<file path="config.mk">
export PLATFORM = asap7
export DESIGN_NAME = switch_bounce_gen
export DESIGN_NICKNAME = d
export VERILOG_FILES = /design/src/rtl/switch_bounce_gen.sv
export SDC_FILE = /design/constraint.sdc
export NUM_CORES = 1
export LEC_CHECK = 0
export BUFFER_PORTS_ARGS = -buffer_cell BUFx2_ASAP7_75t_R
export CAP_MARGIN = 10
export CORE_MARGIN = 1.2
export CORE_UTILIZATION = 40
export CORNER = BC
export DETAILED_ROUTE_END_ITERATION = 6
export HOLD_SLACK_MARGIN = 15.0
export REMOVE_ABC_BUFFERS = 1
export SETUP_SLACK_MARGIN = 40.0
export SYNTH_ARGS = -nofsm -noshare
export SYNTH_HDL_FRONTEND = slang
export SYNTH_SLANG_ARGS = --single-unit
</file>
<file path="constraint.sdc">
# times in ps, capacitances in fF
create_clock -name clk -period 360 [get_ports clk]
set_input_delay 0 -clock clk [delete_from_list [all_inputs] [get_ports clk]]
set_output_delay 0 -clock clk [all_outputs]
set_load 1 [all_outputs]
</file>
<file path="src/rtl/switch_bounce_gen.sv">
// Mechanical-switch emulator: turns a clean level command into a bouncy contact
// waveform whose phase lengths come from a 16-bit LFSR.
module switch_bounce_gen #(
    parameter int          BOUNCES    = 5,
    parameter int          MIN_GAP    = 4,
    parameter int          GAP_MASK   = 7,
    parameter int          SETTLE     = 16,
    parameter logic [15:0] SEED       = 16'hACE1,
    parameter logic        INIT_LEVEL = 1'b1
) (
    input  logic clk,
    input  logic rst,
    input  logic sw_in,
    input  logic bounce_en,
    output logic bounce_out,
    output logic busy,
    output logic done
);

    localparam int             PW         = (BOUNCES > 0) ? $clog2(BOUNCES + 1) : 1;
    localparam logic [PW-1:0]  LAST_PULSE = (BOUNCES > 0) ? PW'(BOUNCES - 1) : {PW{1'b0}};
    localparam logic [8:0]     MIN_GAP_W  = 9'(MIN_GAP);
    localparam logic [8:0]     SETTLE_W   = 9'(SETTLE);
    localparam logic [7:0]     GAP_MASK_W = 8'(GAP_MASK);

    typedef enum logic [1:0] {
        ST_IDLE       = 2'd0,
        ST_BOUNCE_NEW = 2'd1,
        ST_BOUNCE_OLD = 2'd2,
        ST_SETTLE     = 2'd3
    } state_t;

    // x^16+x^14+x^13+x^11+1, Fibonacci form, shifting left
    function automatic logic [15:0] lfsr_next(input logic [15:0] l);
        return {l[14:0], l[15] ^ l[13] ^ l[12] ^ l[10]};
    endfunction

    function automatic logic [8:0] gap_len(input logic [15:0] l);
        return MIN_GAP_W + {1'b0, l[7:0] & GAP_MASK_W};
    endfunction

    state_t        state_r, state_s;
    logic          bounce_out_r, bounce_out_s;
    logic          busy_r, busy_s;
    logic          done_r, done_s;
    logic          target_r, target_s;
    logic [15:0]   lfsr_r, lfsr_s;
    logic [8:0]    gap_cnt_r, gap_cnt_s;
    logic [PW-1:0] pulse_cnt_r, pulse_cnt_s;

    // State and output registers; reset aborts any sequence without a done pulse
    always_ff @(posedge clk) begin
        if (rst) begin
            state_r      <= ST_IDLE;
            bounce_out_r <= INIT_LEVEL;
            busy_r       <= 1'b0;
            done_r       <= 1'b0;
            target_r     <= INIT_LEVEL;
            lfsr_r       <= SEED;
            gap_cnt_r    <= 9'd0;
            pulse_cnt_r  <= {PW{1'b0}};
        end else begin
            state_r      <= state_s;
            bounce_out_r <= bounce_out_s;
            busy_r       <= busy_s;
            done_r       <= done_s;
            target_r     <= target_s;
            lfsr_r       <= lfsr_s;
            gap_cnt_r    <= gap_cnt_s;
            pulse_cnt_r  <= pulse_cnt_s;
        end
    end

    // Next-state logic; a phase ends on the cycle its counter reads 1
    always_comb begin
        state_s      = state_r;
        bounce_out_s = bounce_out_r;
        busy_s       = busy_r;
        done_s       = 1'b0;
        target_s     = target_r;
        lfsr_s       = lfsr_r;
        gap_cnt_s    = gap_cnt_r;
        pulse_cnt_s  = pulse_cnt_r;
        case (state_r)
            ST_IDLE: begin
                busy_s = 1'b0;
                if (sw_in != bounce_out_r) begin
                    target_s     = sw_in;
                    bounce_out_s = sw_in;
                    if (!bounce_en) begin
                        state_s = ST_IDLE;
                    end else if (BOUNCES > 0) begin
                        busy_s      = 1'b1;
                        gap_cnt_s   = gap_len(lfsr_r);
                        lfsr_s      = lfsr_next(lfsr_r);
                        pulse_cnt_s = {PW{1'b0}};
                        state_s     = ST_BOUNCE_NEW;
                    end else begin
                        busy_s    = 1'b1;
                        gap_cnt_s = SETTLE_W;
                        state_s   = ST_SETTLE;
                    end
                end else begin
                    state_s = ST_IDLE;
                end
            end
            ST_BOUNCE_NEW: begin
                if (gap_cnt_r <= 9'd1) begin
                    bounce_out_s = ~target_r;
                    gap_cnt_s    = gap_len(lfsr_r);
                    lfsr_s       = lfsr_next(lfsr_r);
                    state_s      = ST_BOUNCE_OLD;
                end else begin
                    gap_cnt_s = gap_cnt_r - 9'd1;
                end
            end
            ST_BOUNCE_OLD: begin
                if (gap_cnt_r <= 9'd1) begin
                    bounce_out_s = target_r;
                    pulse_cnt_s  = pulse_cnt_r + PW'(1);
                    if (pulse_cnt_r == LAST_PULSE) begin
                        gap_cnt_s = SETTLE_W;
                        state_s   = ST_SETTLE;
                    end else begin
                        gap_cnt_s = gap_len(lfsr_r);
                        lfsr_s    = lfsr_next(lfsr_r);
                        state_s   = ST_BOUNCE_NEW;
                    end
                end else begin
                    gap_cnt_s = gap_cnt_r - 9'd1;
                end
            end
            ST_SETTLE: begin
                if (gap_cnt_r <= 9'd1) begin
                    busy_s  = 1'b0;
                    done_s  = 1'b1;
                    state_s = ST_IDLE;
                end else begin
                    gap_cnt_s = gap_cnt_r - 9'd1;
                end
            end
            default: begin
                busy_s  = 1'b0;
                state_s = ST_IDLE;
            end
        endcase
    end

    assign bounce_out = bounce_out_r;
    assign busy       = busy_r;
    assign done       = done_r;

endmodule
</file>
==> results.md <==
* Layout area overhead at 10.0%
* Placement Rows at 30
* Crit path buffers/inverters at 0
* N_diodes at 0
* Cts bufs inserted at 5
* Crit path DAT at 288 ps
* Minimum clock period at 258 ps
* Register area share after synthesis at 35.6%
* Syn Inst Count at 213
* Maximum vdd drop at 5340 uV
* Worst setup EP type: flip-flop
* Reg2reg setup slack at approximately 100 ps
* I/O Pins at 7
* Post-synthesis cell type count at 35
* Simple-Gate Fraction of Synth Area at between 30 and 40%
* Post-synthesis adder-cell area fraction at 0%
* Share of layout cells above drive strength 1 at between 30 and 40%
* Pre-antenna DRT Iters at 4
* Max Buffers Root-to-Sink at 2
* Most common cell after layout, fill and taps aside: DFFHQNx1
* Starting DRT DRC Count at 47
* Placer Congestion at 0.539
* Global route hottest layer: M2
* Setup CP Type: flip-flop to flip-flop
* Worst-path cell with the longest stage delay: DFFHQNx1
* Hold/Removal Path Class: input port to flip-flop
* Drt via density at 6.50
* CORE AREA at approximately 67 um^2
* Commonest cells after routing, fill and taps aside: 34 x DFFHQNx1, 20 x INVx1, 20 x AND3x1
* Routed wire length at 463 um
* Combinational family with the most area after synthesis: simple AND/OR/NAND/NOR gates
* M3 Use GR at 10.3%
* Worst Path Max Fanout at 18
* Async SR Flop Fraction at 0%
* Status: completed
* All-Layer GR Usage at 5.22%
* Grt M2 use at 12.3%
* IO Port Bufs at 6
* Max-slew violations at 0
* Slowest cell delay on critical path at 70 ps
* Worst skew pair latency at 39 ps
* First-pass GRT wire length at ~780 um
* WL M3 at 228 um
* Worst-path cell chain: NAND2x1, AND4x2, OA22x2, OR3x4, AND2x2
* Top_reg_cell synth: DFFHQNx1
* Fmax at 3880 MHz
* Pin count of the biggest net entering global routing at 31
* CP top delay family: simple AND/OR/NAND/NOR gates
* Hold slack at 16.1 ps
* Die Wd at 10.7 um
* # nets final at 228
* Clock sinks at 34
* Clk pin slew, worst setup/hold paths at 25 ps
* DP HPWL at a little over 300 um
* Slew @ Worst Pin at 82.9 ps
* TNS Setup at 0 ps
* WL M2 at slightly above 200 um
* Max cap viols at 0
* Power Dens Cells at 27500 nW/um^2
* CTS tree: done
* Die Ht at approximately 11 um
* Total number of vias at 1852
* RSZ-0062 raised after global routing: false
* H-tree depth at 2
* Final hold vios at 0
* Lkg Pwr at 19.8 nW
* Complex-gate fraction of the synthesized area at roughly a fifth
* Average size of a mapped cell at 0.131 um^2
* Post-CTS Setup Inserts at 0
* Yosys warnings at 1
* M4 wire length at 27 um
* Mapped Area at 27.8 um^2
* Worst Path Required at 391 ps
* Final setup violation count at 0
* Yosys reg bits at 34
* Grt ovf at 0
* Post-route DRC at 0
* Fin crit share at roughly 70%
* M4 GRT Util at 1.68%
* Clk_skew at approximately 3.5 ps
* Initial core utilization at 41.6%
* Post-CTS sizing at 0
* Wire per inst at roughly 1.6 um
* Fillers at 341
* Root Driver: BUFx2
* Crit path launch type: flip-flop
* Non-filler cells, final at 285
* Xor/xnor cell area share of the yosys netlist at 4.04%
* Vias in the first global route at 1680
* Max_slew headroom at 74.1%
* Die area at around 120 um^2
* Placed Cells at about 270
* DRT antenna net count at 0
[tightest hold or removal path, stage by stage]
cell	delay, ps
BUFx2	10
BUFx2	15
BUFx2	15
AND3x1	12
OAI22x1	9
NAND2x1	6
[synthesized netlist by cell type, types with 4 or more instances]
master	count	area [um^2]
NAND2x1	18	1.57
AND4x2	5	0.583
AND2x2	10	0.875
INVx1	20	0.875
XNOR2x2	6	0.962
OA211x2	10	1.17
OR3x1	5	0.437
NOR2x1	10	0.875
AO21x1	19	1.66
DFFHQNx1	34	9.91
OA21x2	8	0.816
BUFx2	4	0.292
NOR2x2	5	0.729
AND3x1	20	1.75
AND3x4	5	1.02
[final timing paths]
| check | from | endpoint | cells past startpoint |
|---|---|---|---|
| worst min register to register | gap_cnt_r[8] | gap_cnt_r[8] | 2 |
| worst max register to register | state_r[0] | lfsr_r[0] | 5 |
| worst min-delay path | sw_in | target_r | 6 |
| worst max-delay path | state_r[0] | lfsr_r[0] | 5 |
[per-layer routing]
layer	up-vias	part of all wire [%]
M7	-	0
M6	0	0
M5	0	0.65
M4	6	5.8
M3	68	49
M2	1011	44
M1	767	-
[cells by family after synthesis]
family / after synthesis
AOI/OAI and AO/OA: 51
xor gates and xnor gates: 7
buffers and inverters: 31
DFF: 34
and+or+nand+nor: 90
[per-stage QoR]
| step | total power [mW] | worst slack, ps | utilization [%] | instance area, um^2 |
|---|---|---|---|---|
| 5_1_grt | 0.872 | 95.5 | 45.7 | 30.6 |
| 2_1_floorplan | 0.664 | 125 | - | 26.6 |
| 6_report | 0.841 | 102 | 45.7 | 30.6 |
| 3_3_place_gp | 0.712 | 111 | 43.1 | 28.9 |
| 3_5_place_dp | 0.711 | 106 | 43.1 | 28.9 |
| 4_1_cts | 0.843 | 108 | 45.7 | 30.6 |
[power breakdown]
group / internal, mW / switching, mW / total (mW) / leakage, nW
combinational: 0.211 / 0.223 / 0.434 / 13.6
clock: 0.0809 / 0.0526 / 0.133 / 0.989
sequential: 0.224 / 0.0490 / 0.273 / 5.22
[sequential cells by signal, summed over array words and instances (netlist names)]
signal and count:
lfsr_r 16, gap_cnt_r 9, pulse_cnt_r 3, state_r 2
bounce_out 1, busy 1, done 1, target_r 1
[cell type report]
type | instances | area (um^2) | share of cell area, %
multi-input combinational | 148 | 15.8 | 51.6
sequential | 34 | 9.91 | 32.4
tap | 60 | 1.75 | 5.72
clock buffer | 8 | 1.15 | 3.76
timing repair buffer | 15 | 1.11 | 3.62
inverter | 20 | 0.875 | 2.86
[repair_timing]
item	4_1_cts	5_1_grt
hold endpoints to repair	13	0
endpoints found under the setup margin	0	0
hold buffers	8	0
Note: power is estimated with default switching activity, not from simulation.
